## src/rtl/fir_stream_sequencer.sv

```systemverilog
// fir_stream_sequencer: flow-control wrapper around a non-stallable fir_core.
// It buffers upstream samples in a small FIFO, drives the core's x input,
// tags each consumed sample as real or filler, forwards only real results to
// a valid/ready output register, and runs a zero-fill flush of the delay line.
//
// Ports:
//   clk, rst                  clock, asynchronous active-high reset
//   in_vld/in_rdy/in_dat      upstream sample stream
//   out_vld/out_rdy/out_dat   filtered result stream (one-entry register)
//   flush_req / flush_busy    flush start pulse / flush in progress
//   core_x_dat, core_x_lz     sample to core / core consumed a sample
//   core_y_dat, core_y_lz     result from core / core result valid
//   ovf_err, udf_err, tag_err sticky error flags, cleared only by rst
//   drop_cnt                  saturating dropped-result count (optional)
//
// Build option: define FIR_SEQ_DROP_CNT_EN to add the drop_cnt output.
module fir_stream_sequencer #(
  parameter int unsigned DATA_W     = 32,
  parameter int unsigned FIFO_DEPTH = 4,
  parameter int unsigned TAPS       = 4,
  parameter int unsigned LAT_MAX    = 8
) (
  input  logic              clk,
  input  logic              rst,
  input  logic              in_vld,
  output logic              in_rdy,
  input  logic [DATA_W-1:0] in_dat,
  output logic              out_vld,
  input  logic              out_rdy,
  output logic [DATA_W-1:0] out_dat,
  input  logic              flush_req,
  output logic              flush_busy,
  output logic [DATA_W-1:0] core_x_dat,
  input  logic              core_x_lz,
  input  logic [DATA_W-1:0] core_y_dat,
  input  logic              core_y_lz,
  output logic              ovf_err,
  output logic              udf_err,
  output logic              tag_err
`ifdef FIR_SEQ_DROP_CNT_EN
  ,
  output logic [15:0]       drop_cnt
`endif
);

  localparam int unsigned FA_W = (FIFO_DEPTH > 1) ? $clog2(FIFO_DEPTH) : 1;
  localparam int unsigned FC_W = FA_W + 1;
  localparam int unsigned TA_W = (LAT_MAX > 1) ? $clog2(LAT_MAX) : 1;
  localparam int unsigned TC_W = TA_W + 1;
  localparam int unsigned ZC_W = $clog2(TAPS + 1) + 1;

  typedef enum logic [1:0] {
    S_IDLE  = 2'd0,
    S_RUN   = 2'd1,
    S_FLUSH = 2'd2
  } state_e;

  state_e state_q, state_d;
  logic [ZC_W-1:0] zcnt_q, zcnt_d;

  // Input FIFO storage and bookkeeping
  logic [DATA_W-1:0] mem_q [FIFO_DEPTH];
  logic [FA_W-1:0]   wr_ptr_q, rd_ptr_q;
  logic [FC_W-1:0]   cnt_q, cnt_d;
  logic              full_q;

  // Tag FIFO: one bit per sample the core has consumed, 1 = real sample
  logic [LAT_MAX-1:0] tag_mem_q;
  logic [TA_W-1:0]    twr_ptr_q, trd_ptr_q;
  logic [TC_W-1:0]    tcnt_q, tcnt_d;

  logic              out_vld_q;
  logic [DATA_W-1:0] out_dat_q;
  logic              flush_busy_q;
  logic              ovf_q, udf_q, tag_err_q;

  logic fifo_empty_c, run_c, real_pop_c, fifo_wr_c;
  logic tag_full_c, tag_empty_c, tag_pop_c, tag_push_c;
  logic real_res_c, ovf_set_c, udf_set_c, tag_err_set_c;

  assign fifo_empty_c = (cnt_q == '0);
  assign run_c        = (state_q == S_RUN);
  assign real_pop_c   = core_x_lz && run_c && !fifo_empty_c;
  // A same-cycle pop frees a slot, so a write is taken even while full_q is set.
  assign fifo_wr_c    = in_vld && !flush_req && (state_q != S_FLUSH) &&
                        (!full_q || real_pop_c);

  // Ready uses only the registered full flag; held low during reset.
  assign in_rdy     = !rst && !full_q && (state_q != S_FLUSH) && !flush_req;
  assign core_x_dat = (run_c && !fifo_empty_c) ? mem_q[rd_ptr_q] : '0;

  assign tag_full_c    = (tcnt_q == TC_W'(LAT_MAX));
  assign tag_empty_c   = (tcnt_q == '0);
  assign tag_pop_c     = core_y_lz && !tag_empty_c;
  assign tag_push_c    = core_x_lz && (!tag_full_c || tag_pop_c);
  assign tag_err_set_c = (core_y_lz && tag_empty_c) ||
                         (core_x_lz && tag_full_c && !tag_pop_c);
  assign real_res_c    = tag_pop_c && tag_mem_q[trd_ptr_q];
  assign ovf_set_c     = real_res_c && out_vld_q && !out_rdy;
  assign udf_set_c     = core_x_lz && run_c && fifo_empty_c;

  // Next occupancy of the input FIFO, ignoring a flush clear
  always_comb begin
    cnt_d = cnt_q;
    if (fifo_wr_c && !real_pop_c) begin
      cnt_d = cnt_q + FC_W'(1);
    end else if (!fifo_wr_c && real_pop_c) begin
      cnt_d = cnt_q - FC_W'(1);
    end
  end

  // Next occupancy of the tag FIFO
  always_comb begin
    tcnt_d = tcnt_q;
    if (tag_push_c && !tag_pop_c) begin
      tcnt_d = tcnt_q + TC_W'(1);
    end else if (!tag_push_c && tag_pop_c) begin
      tcnt_d = tcnt_q - TC_W'(1);
    end
  end

  // Sequencer next-state and zero counter
  always_comb begin
    state_d = state_q;
    zcnt_d  = zcnt_q;
    unique case (state_q)
      S_IDLE: begin
        if (!fifo_empty_c) state_d = S_RUN;
      end
      S_RUN: begin
        if (cnt_d == '0) state_d = S_IDLE;
      end
      S_FLUSH: begin
        if (core_x_lz) begin
          if (zcnt_q <= ZC_W'(1)) begin
            zcnt_d  = '0;
            state_d = S_IDLE;
          end else begin
            zcnt_d = zcnt_q - ZC_W'(1);
          end
        end
      end
      default: state_d = S_IDLE;
    endcase
    // A flush request wins in every state and restarts the zero count.
    if (flush_req) begin
      state_d = S_FLUSH;
      zcnt_d  = ZC_W'(TAPS);
    end
  end

  // State register
  always_ff @(posedge clk or posedge rst) begin
    if (rst) begin
      state_q      <= S_IDLE;
      zcnt_q       <= '0;
      flush_busy_q <= 1'b0;
    end else begin
      state_q      <= state_d;
      zcnt_q       <= zcnt_d;
      flush_busy_q <= (state_d == S_FLUSH);
    end
  end

  // Input FIFO pointers; a flush empties it
  always_ff @(posedge clk or posedge rst) begin
    if (rst) begin
      wr_ptr_q <= '0;
      rd_ptr_q <= '0;
      cnt_q    <= '0;
      full_q   <= 1'b0;
    end else if (flush_req) begin
      wr_ptr_q <= '0;
      rd_ptr_q <= '0;
      cnt_q    <= '0;
      full_q   <= 1'b0;
    end else begin
      if (fifo_wr_c)  wr_ptr_q <= wr_ptr_q + FA_W'(1);
      if (real_pop_c) rd_ptr_q <= rd_ptr_q + FA_W'(1);
      cnt_q  <= cnt_d;
      full_q <= (cnt_d == FC_W'(FIFO_DEPTH));
    end
  end

  // Input FIFO data; contents are only observed through valid entries
  always_ff @(posedge clk) begin
    if (fifo_wr_c) mem_q[wr_ptr_q] <= in_dat;
  end

  // Tag FIFO; kept across a flush so in-flight real results still emerge
  always_ff @(posedge clk or posedge rst) begin
    if (rst) begin
      tag_mem_q <= '0;
      twr_ptr_q <= '0;
      trd_ptr_q <= '0;
      tcnt_q    <= '0;
    end else begin
      if (tag_push_c) begin
        tag_mem_q[twr_ptr_q] <= real_pop_c;
        twr_ptr_q            <= twr_ptr_q + TA_W'(1);
      end
      if (tag_pop_c) trd_ptr_q <= trd_ptr_q + TA_W'(1);
      tcnt_q <= tcnt_d;
    end
  end

  // One-entry output register; a result arriving while it is blocked is lost
  always_ff @(posedge clk or posedge rst) begin
    if (rst) begin
      out_vld_q <= 1'b0;
      out_dat_q <= '0;
    end else if (real_res_c && (!out_vld_q || out_rdy)) begin
      out_vld_q <= 1'b1;
      out_dat_q <= core_y_dat;
    end else if (out_rdy) begin
      out_vld_q <= 1'b0;
    end
  end

  // Sticky error flags
  always_ff @(posedge clk or posedge rst) begin
    if (rst) begin
      ovf_q     <= 1'b0;
      udf_q     <= 1'b0;
      tag_err_q <= 1'b0;
    end else begin
      if (ovf_set_c)     ovf_q     <= 1'b1;
      if (udf_set_c)     udf_q     <= 1'b1;
      if (tag_err_set_c) tag_err_q <= 1'b1;
    end
  end

`ifdef FIR_SEQ_DROP_CNT_EN
  logic [15:0] drop_cnt_q;

  // Counts every dropped real result, saturating
  always_ff @(posedge clk or posedge rst) begin
    if (rst) begin
      drop_cnt_q <= '0;
    end else if (ovf_set_c && (drop_cnt_q != 16'hFFFF)) begin
      drop_cnt_q <= drop_cnt_q + 16'd1;
    end
  end

  assign drop_cnt = drop_cnt_q;
`else
  // No drop counter; ovf_err alone records dropped results.
`endif

  assign out_vld    = out_vld_q;
  assign out_dat    = out_dat_q;
  assign flush_busy = flush_busy_q;
  assign ovf_err    = ovf_q;
  assign udf_err    = udf_q;
  assign tag_err    = tag_err_q;

endmodule

```

## config.mk

```make
export PLATFORM = ihp-sg13g2
export DESIGN_NAME = fir_stream_sequencer
export DESIGN_NICKNAME = d
export VERILOG_FILES = /design/src/rtl/fir_stream_sequencer.sv
export SDC_FILE = /design/constraint.sdc
export NUM_CORES = 1
export LEC_CHECK = 0
export ABC_AREA = 1
export BUFFER_PORTS_ARGS = -buffer_cell sg13g2_buf_2
export CAP_MARGIN = 20
export CORE_UTILIZATION = 40
export DETAILED_ROUTE_END_ITERATION = 16
export RECOVER_POWER = 50
export SYNTH_ARGS = -nofsm -noshare
export SYNTH_HDL_FRONTEND = slang
export SYNTH_SLANG_ARGS = --single-unit
```

## constraint.sdc

```tcl
create_clock -name clk -period 3.85 [get_ports clk]
set_clock_uncertainty 0.05 [all_clocks]
set_input_delay 0.77 -clock clk [delete_from_list [all_inputs] [get_ports clk]]
set_output_delay 0.77 -clock clk [all_outputs]
set_load 0.01 [all_outputs]
```

==> results_dict.tcl, run 1 <==
set metrics [dict create \
    setup_violations 0 \
    insertion_delay_ns 0.37 \
    grt_max_degree 17 \
    finalMaxSlewViolations 0 \
    fin_nets 1401 \
    dieArea_um2 57400 \
    cts_setup_buffers 0 \
    crit_path_start_kind "register" \
    p_sw_share_pct 19.1 \
    power_mw 6.13 \
    dp_slack_ns 1.44 \
    seqPwrFrac_pct 56.5 \
    grtUsagemetal2_pct 16.9 \
    clockBufferDepth 3 \
    portBuffers 140 \
    wl_per_cell_um 22.9 \
    crit_fanout 8 \
    grt_pass1_vias 7464 \
    coreArea_um2 40900 \
    finalWorstSetupSlack_ns 1.17 \
    ff2ff_setup_slack_ns 1.96 \
    drtIter0Drc 299 \
    viasPerCell 5.43 \
    drt-pass1-iter-count 4 \
    numCtsBuffers 49 \
    stdcell_count 1332 \
    end_kind "output pin" \
    ys_warn_count 1 \
    crit_end "core_x_dat[23]" \
    finalInstanceArea_um2 20200 \
    p_switching_mw 1.17 \
    fp.dieH_um 239 \
    worstMarginPinSlew_ns 0.397 \
    post-route-drc-count 0 \
    fin_crit_sh_pct 69.5 \
    tapCellCount 0 \
    grtUsageTotal_pct 7.05 \
    postCtsResizedCells 0 \
    p_int_mw 4.96 \
    irDropWorstVdd_uv 7190 \
    relSlewSlack_pct 84.2 \
    drt_wl_total_mm 30.5 \
    finalSetupTns_ns 0 \
    rows 53 \
    fin_util_pct 49.4 \
    metal3_usage_pct 11.8 \
    reg2reg_from "state_q[0]" \
    gp_congestion 0.573 \
    fmax_mhz 373 \
    hold_violations 0 \
    placement.cell_area_um2 18800 \
    run_status "finished with violations" \
    power_density_nw_per_um2 304 \
    pwr-share-clk_pct 30.3 \
    rsz0062_at_grt "no" \
    ioPinCount 141 \
    violations "fanout limit" \
    grt.busiest_layer "Metal2" \
    grt_use_metal4_pct 0 \
    ant_nets 0 \
    avgSynthCellArea_um2 16.9 \
    gr-total-overflow 0 \
    cts.clk_slew.worst_paths_ns 0.03 \
    root_buffer "buf_8" \
    hp-class "register to register" \
    post-dp-hpwl_mm 23.8 \
    holdBufCountCts 0 \
    mostFrequentLayoutCell "dfrbpq_1" \
    synth_seq_area_share_pct 57.4 \
    syn_inst 987 \
    htree_levels 5 \
    layout_common_cells "dfrbpq_1, o21ai_1, nand2_1" \
    die-width_um 239 \
    min_period_ns 2.68 \
    synth.distinct_cells 30 \
    antennaDiodeCount 0 \
    worst_r2r_path_depth 10 \
    num_vias 7229 \
    hold_ws_ns 0.230 \
    combPwrFrac_pct 13.2 \
    arrival_ns 1.86 \
    cp.required_ns 3.03 \
    cellLeakagePower_nw 1390 \
    dp.cells 1279 \
    grt_pass1_wl_mm 48.0 \
    cts_tree "built" \
    max_cap_violations 0 \
    antenna_found_initial 0 \
    timing.rr.end "mem_q[1][18]" \
    layout-drive-gt1-share_pct 11.9 \
    syn_area_um2 16700 \
    drv_fanout 1 \
    ys_seq_elements 196 \
    cts.sinks 196 \
    start_util_pct 40.9 \
    criticalPathCategory "register to output pin" \
    nFillCells 2403 \
    startpoint "rd_ptr_q[0]" \
    area_growth_pct 20.7 \
]
## cells in the mapped netlist
| library cell | instances | area [µm²] |
|---|---|---|
| dfrbpq_1 | 196 | 9600 |
| o21ai_1 | 179 | 1620 |
| nand2_1 | 153 | 1110 |
| inv_1 | 91 | 495 |
| nand2b_1 | 75 | 680 |
| a21oi_1 | 71 | 644 |
| nand3_1 | 53 | 481 |
| mux2_1 | 32 | 581 |
| buf_1 | 27 | 196 |
| nor2_1 | 19 | 138 |
| buf_4 | 12 | 174 |
| buf_8 | 12 | 283 |
| buf_2 | 10 | 90.7 |
| nand2_2 | 10 | 109 |
| nor3_1 | 10 | 90.7 |
| xnor2_1 | 7 | 102 |
| nor2_2 | 6 | 65.3 |
| nor2b_1 | 6 | 54.4 |
| nor2b_2 | 3 | 38.1 |
| inv_2 | 2 | 14.5 |
| inv_4 | 2 | 21.8 |
| nand2b_2 | 2 | 29.0 |
| nand4_1 | 2 | 21.8 |
| a21oi_2 | 1 | 14.5 |
| a22oi_1 | 1 | 10.8 |
| and2_1 | 1 | 9.07 |
| and3_1 | 1 | 12.7 |
| nand3b_1 | 1 | 12.7 |
| tiehi | 1 | 7.26 |
| xor2_1 | 1 | 14.5 |
## final cells by class
| cell class | count | area (µm²) | share of cell area (%) |
|---|---|---|---|
| tie | 128 | 929 | 4.60 |
| sequential | 196 | 9600 | 47.5 |
| clock inverter | 4 | 21.8 | 0.108 |
| timing repair buffer | 226 | 1820 | 9.01 |
| clock buffer | 49 | 1500 | 7.45 |
| inverter | 95 | 524 | 2.60 |
| multi-input combinational | 634 | 5790 | 28.7 |
## critical path: stages, from the launching register on
cell      delay, ns
dfrbpq_1       0.25
inv_1          0.13
buf_1          0.24
buf_1          0.19
buf_1          0.14
buf_1          0.17
a21oi_1        0.10
o21ai_1        0.06
a21oi_1        0.10
buf_2          0.10
## flip-flops by register name, indices dropped and copies added, names as in the netlist, 2 cells and up
signal and flops:
rd_ptr_q 2, mem_q 128, cnt_q 3, trd_ptr_q 3, twr_ptr_q 3, tag_mem_q 8
tcnt_q 4, wr_ptr_q 2, zcnt_q 4, out_dat 32
## per-layer routing
metal	wire (µm)	up-vias	part of all wire, %
Metal3	14200	67	46
Metal1	-	3934	-
Metal5	0	-	0
Metal4	290	0	0.95
Metal2	16000	3228	53
## power by group through the flow
stage               combinational (mW)  sequential (mW)  clock (mW)
global placement                 0.839             3.48           0
detailed placement               0.847             3.49           0
global route                     0.900             3.49        1.96
CTS                              0.858             3.47        1.88
finish                           0.810             3.46        1.86
floorplan                        0.569             3.49           0
## worst min path at each step
stage / start / end / depth (start not counted)
floorplan: mem_q[1][0] / mem_q[1][0] / 2
detailed placement: ovf_err / ovf_err / 1
global placement: ovf_err / ovf_err / 1
finish: ovf_err / ovf_err / 1
global route: ovf_err / ovf_err / 1
CTS: mem_q[0][22] / mem_q[0][22] / 2
## kinds of logic after synthesis
group                  count (synthesis)  share of synthesized area, %
multiplexers                          32                          3.47
other                                  1                        0.0434
AO/OA/AOI/OAI                        252                          13.7
AND/OR/NAND/NOR                      342                          17.1
XOR/XNOR                               8                         0.694
flip-flops                           196                          57.4
buffers and inverters                156                          7.63
(Power assumes the default switching activity.)
==> inputs of run 2 (changes only) <==
--- a/config.mk
+++ b/config.mk
@@ -5,7 +5,7 @@
 export SDC_FILE = /design/constraint.sdc
 export NUM_CORES = 1
 export LEC_CHECK = 0
-export ABC_AREA = 1
+export ABC_AREA = 0
 export BUFFER_PORTS_ARGS = -buffer_cell sg13g2_buf_2
 export CAP_MARGIN = 20
 export CORE_UTILIZATION = 40
==> constraint.sdc (replaced) <==
create_clock -name clk -period 2.3 [get_ports clk]
set_clock_uncertainty 0.05 [all_clocks]
set_input_delay 0.46 -clock clk [delete_from_list [all_inputs] [get_ports clk]]
set_output_delay 0.46 -clock clk [all_outputs]
set_load 0.01 [all_outputs]
==> results_dict.tcl, run 2 <==
set metrics [dict create \
    run_status "finished with violations" \
    violations "fanout limit" \
    wl_per_cell_um 28.1 \
    power_density_nw_per_um2 455 \
    drtIter0Drc 170 \
    gp_congestion 0.511 \
    layout-drive-gt1-share_pct 16.2 \
    p_switching_mw 1.42 \
    fin_crit_sh_pct 89.2 \
    irDropWorstVdd_uv 5150 \
    yosys.area.top_type_share_pct 59.4 \
    clockBufferDepth 3 \
    synth_top_area_cell "dfrbpq_1" \
    cp_slowest_cell "dfrbpq_1" \
    antenna_found_initial 0 \
    viasPerCell 5.56 \
    grt_pass1_vias 6016 \
    htree_levels 5 \
    ioPinCount 141 \
    ant_nets 0 \
    cts.sinks 196 \
    fmax_mhz 487 \
    gr-total-overflow 0 \
    portBuffers 140 \
    synth_seq_area_share_pct 59.4 \
    synth_commonest_cells "dfrbpq_1, mux2_1, mux4_1" \
    ys_warn_count 1 \
    coreArea_um2 39400 \
    finalSetupTns_ns 0 \
    drt_wl_total_mm 26.9 \
    cellLeakagePower_nw 1350 \
    max_stage_delay_ns 0.26 \
    avgSynthCellArea_um2 26.0 \
    tapCellCount 0 \
    hold_violations 0 \
    max_cap_violations 0 \
    post-dp-hpwl_mm 20.5 \
    holdBufCountCts 0 \
    finalMaxSlewViolations 0 \
    largest-register "mem_q" \
    dieArea_um2 55700 \
    root_buffer "buf_8" \
    setup_violations 0 \
    synth-main-ff-cell "dfrbpq_1" \
    crit_fanout 8 \
    rsz0062_at_grt "no" \
    crit_chain "nor3_2, nor3_1, buf_1, buf_1, and2_1, buf_2" \
    p_sw_share_pct 15.9 \
    cp.required_ns 1.79 \
    yosys-top-cells-area "dfrbpq_1, mux2_1, mux4_1, and2_1, buf_8" \
    drt-pass1-iter-count 6 \
    layout_common_cells "dfrbpq_1, mux2_1, tiehi" \
    fp.dieH_um 236 \
    end_kind "output pin" \
    yosysMostFrequentCell "dfrbpq_1" \
    die-width_um 236 \
    grtUsageTotal_pct 6.49 \
    grt_pass1_wl_mm 41.5 \
    crit_top_cell "buf_1" \
    criticalPathCategory "register to output pin" \
    fin_nets 1027 \
    synth.distinct_cells 33 \
    ys_seq_elements 196 \
    worstMarginPinSlew_ns 0.320 \
    cts_setup_buffers 0 \
    rows 52 \
    cts.clk_slew.worst_paths_ns 0.03 \
    mostFrequentLayoutCell "dfrbpq_1" \
    numCtsBuffers 49 \
    insertion_delay_ns 0.37 \
    syn_area_um2 16200 \
    largest_reg_flops 128 \
    pwr-share-clk_pct 34.5 \
    antennaDiodeCount 0 \
    grt_max_degree 17 \
    num_vias 5327 \
    combPwrFrac_pct 7.5 \
    drv_fanout 1 \
    start_util_pct 41.0 \
    cts_tree "built" \
    hp-class "register to register" \
    area_growth_pct 22.1 \
    min_period_ns 2.05 \
    seqPwrFrac_pct 58.0 \
    syn_inst 621 \
    postCtsResizedCells 0 \
    power_mw 8.98 \
    fin_util_pct 50.0 \
    post-route-drc-count 0 \
    arrival_ns 1.54 \
    crit_path_start_kind "register" \
    relSlewSlack_pct 87.2 \
    p_int_mw 7.55 \
]
[run 2: layout make-up]
type | instances | area (µm²)
Multi-Input combinational cell | 370 | 5940
Tie cell | 128 | 929
Sequential cell | 196 | 9600
Fill cell | 2194 | 19700
Inverter | 8 | 43.5
Clock inverter | 4 | 21.8
Clock buffer | 49 | 1500
Timing Repair Buffer | 203 | 1680
[run 2: worst paths after layout]
check	startpoint	endpoint	slack, ns	depth (start not counted)
worst max register to register	flush_busy	mem_q[2][17]	0.36	8
worst max-delay path	cnt_q[1]	core_x_dat[1]	0.25	6
min in group asynchronous	rst	out_dat[15]	0.32	2
worst min register to register	tag_err	tag_err	0.23	2
worst min-delay path	tag_err	tag_err	0.23	2
max in group asynchronous	rst	out_dat[26]	1.33	5
[run 2: metrics by stage]
| step | hold WS, ns | worst slack [ns] | cell area [µm²] | instances |
|---|---|---|---|---|
| 4_1_cts | 0.199 | 0.172 | 19800 | 958 |
| 3_5_place_dp | 0.224 | 0.125 | 18300 | 905 |
| 3_3_place_gp | 0.219 | 0.197 | 18300 | 905 |
| 2_1_floorplan | 0.212 | 0.394 | 17100 | 748 |
| 6_report | 0.229 | 0.249 | 19700 | 958 |
| 5_1_grt | 0.185 | 0.0622 | 19700 | 958 |
[run 2: kinds of logic after synthesis]
group	count (synthesis)	share of synthesized area [%]
compound gates	35	2.11
xor+xnor	12	1.08
buf+inv	54	3.70
flops	196	59.4
mux	199	26.6
other cells	1	0.0449
simple gates	124	7.07
[run 2: critical path, delay by kind of cell (launching register included)]
family	cells	cell delay (ns)
and+or+nand+nor	3	0.39
buffers and inverters	3	0.52
DFF	1	0.26
[run 2: layer usage]
| layer | wire length [µm] | vias up | share of wire, % | GRT usage [%] |
|---|---|---|---|---|
| Metal4 | 37 | 0 | 0.14 | 0 |
| Metal5 | 0 | - | 0 | 0 |
| Metal1 | - | 2962 | - | - |
| Metal3 | 13300 | 19 | 49 | 11.4 |
| Metal2 | 13600 | 2346 | 51 | 14.8 |
[run 2: power groups by stage]
| stage | Clock (mW) | Combinational, mW | Sequential, mW |
|---|---|---|---|
| after global routing | 3.28 | 0.735 | 5.24 |
| final | 3.10 | 0.670 | 5.21 |
| after CTS | 3.14 | 0.674 | 5.21 |
| after global placement | 0 | 0.662 | 5.25 |
| after floorplan | 0 | 0.583 | 5.17 |
| after detailed placement | 0 | 0.666 | 5.26 |
==> inputs of run 3 (changes only) <==
--- a/config.mk
+++ b/config.mk
@@ -10,6 +10,7 @@
 export CAP_MARGIN = 20
 export CORE_UTILIZATION = 40
 export DETAILED_ROUTE_END_ITERATION = 16
+export MAX_ROUTING_LAYER = Metal4
 export RECOVER_POWER = 50
 export SYNTH_ARGS = -nofsm -noshare
 export SYNTH_HDL_FRONTEND = slang
==> results_dict.tcl, run 3 (synthesis gave the netlist of run 2 again) <==
set metrics [dict create \
    dp.cells 905 \
    min_to "tag_err" \
    rows 52 \
    drt-pass1-iter-count 6 \
    min-delay-start "tag_err" \
    viasPerCell 5.56 \
    drtIter0Drc 185 \
    fp.dieH_um 236 \
    metal4_length_um 28 \
    p_sw_share_pct 15.8 \
    crit_fanout 8 \
    gr-total-overflow 0 \
    area_growth_pct 22.1 \
    arrival_ns 1.57 \
    largest_reg_flops 128 \
    htree_levels 5 \
    coreArea_um2 39400 \
    finalMaxSlewViolations 0 \
    mostFrequentLayoutCell "dfrbpq_1" \
    tapCellCount 0 \
    grt_pass1_wl_mm 41.6 \
    whs_path_depth 2 \
    antenna_found_initial 0 \
    grt_pass1_vias 6056 \
    pwr-share-clk_pct 34.5 \
    stdcell_count 958 \
    antennaDiodeCount 0 \
    cts_tree "built" \
    min_period_ns 2.08 \
    violations "fanout limit" \
    grt_use_metal4_pct 0 \
    relSlewSlack_pct 87.3 \
    irDropWorstVdd_uv 5170 \
    grtUsageTotal_pct 8.97 \
    drv_fanout 1 \
    wl_per_cell_um 28.1 \
    cts_setup_buffers 0 \
    fin_nets 1027 \
    fin_crit_sh_pct 90.3 \
    metal3WireLength_mm 13.2 \
    dp_slack_ns 0.125 \
    run_status "finished with violations" \
    seqPwrFrac_pct 58.1 \
    power_density_nw_per_um2 455 \
    timing.rr.end "mem_q[2][9]" \
    layout-drive-gt1-share_pct 16.2 \
    ff2ff_setup_slack_ns 0.36 \
    grtUsagemetal2_pct 14.9 \
    combPwrFrac_pct 7.4 \
    worstMarginPinSlew_ns 0.319 \
    largest-register "mem_q" \
    post-route-drc-count 0 \
    portBuffers 140 \
    worst_r2r_path_depth 8 \
    crit_path_start_kind "register" \
    clockBufferDepth 3 \
    grt_max_degree 17 \
    p_switching_mw 1.42 \
    insertion_delay_ns 0.37 \
    reg2reg_from "flush_busy" \
    dieArea_um2 55700 \
    layout_common_cells "dfrbpq_1, mux2_1, tiehi" \
    ioPinCount 141 \
    hold_violations 0 \
    metal3_usage_pct 11.4 \
    setup_violations 0 \
    postCtsResizedCells 0 \
    gp_congestion 0.635 \
    criticalPathCategory "register to output pin" \
    start_util_pct 41.0 \
    max_cap_violations 0 \
    post-dp-hpwl_mm 20.5 \
    grt.busiest_layer "Metal2" \
    fmax_mhz 482 \
    p_int_mw 7.55 \
    die-width_um 236 \
    rsz0062_at_grt "no" \
    hold_ws_ns 0.229 \
    wl_metal2_mm 13.7 \
    ant_nets 0 \
    root_buffer "buf_8" \
    finalWorstSetupSlack_ns 0.224 \
    holdBufCountCts 0 \
    end_kind "output pin" \
    drt_wl_total_mm 26.9 \
    cp.required_ns 1.79 \
    cts.clk_slew.worst_paths_ns 0.03 \
    hp-class "register to register" \
    num_vias 5331 \
    finalSetupTns_ns 0 \
    cts.sinks 196 \
    cellLeakagePower_nw 1350 \
    numCtsBuffers 49 \
]
-- run 3: cell counts in the layout (fill, tap and decap cells not counted) --
No cell type changed its count.
-- run 3: metal layers --
metal | part of all wire (%) | vias to the layer above
Metal1 | - | 2962
Metal2 | 51 | 2357
Metal3 | 49 | 12
Metal4 | 0.10 | 0
Metal5 | 0 | -
-- run 3: worst max-delay path by stage --
stage | depth (start not counted) | to | startpoint | slack, ns
floorplan | 1 | cnt_q[0] | rst | 0.39
global placement | 8 | mem_q[0][7] | core_x_lz | 0.20
detailed placement | 8 | mem_q[0][4] | core_x_lz | 0.13
CTS | 6 | core_x_dat[20] | cnt_q[1] | 0.17
global route | 6 | core_x_dat[2] | cnt_q[1] | 0.06
finish | 6 | core_x_dat[20] | cnt_q[1] | 0.22
-- run 3: metrics by stage --
stage | utilization, % | total power, mW | area (µm²)
after floorplan | - | 5.76 | 17100
after global placement | 46.4 | 5.92 | 18300
after detailed placement | 46.4 | 5.92 | 18300
after CTS | 50.2 | 9.03 | 19800
after global routing | 50.0 | 9.26 | 19700
final | 50.0 | 8.98 | 19700
-- run 3: layout make-up --
class                   count  area [µm²]
fillers                  2194       19700
multi-input cells         370        5940
clock buffers              49        1500
clock inverters             4        21.8
inverters                   8        43.5
flip-flops and latches    196        9600
tie cells                 128         929
repair buffers            203        1680
-- run 3: power by group through the flow --
stage	registers [mW]	clock network (mW)	logic (mW)
4_1_cts	5.21	3.14	0.674
2_1_floorplan	5.17	0	0.583
6_report	5.21	3.10	0.668
3_3_place_gp	5.25	0	0.662
5_1_grt	5.24	3.28	0.735
3_5_place_dp	5.26	0	0.666
-- run 3: worst max-delay path, cell delays in order, from the launching register on --
cell and delay (ns):
dfrbpq_1 0.26, nor3_2 0.11, nor3_1 0.17, buf_1 0.24, buf_1 0.21, and2_1 0.13
buf_2 0.08
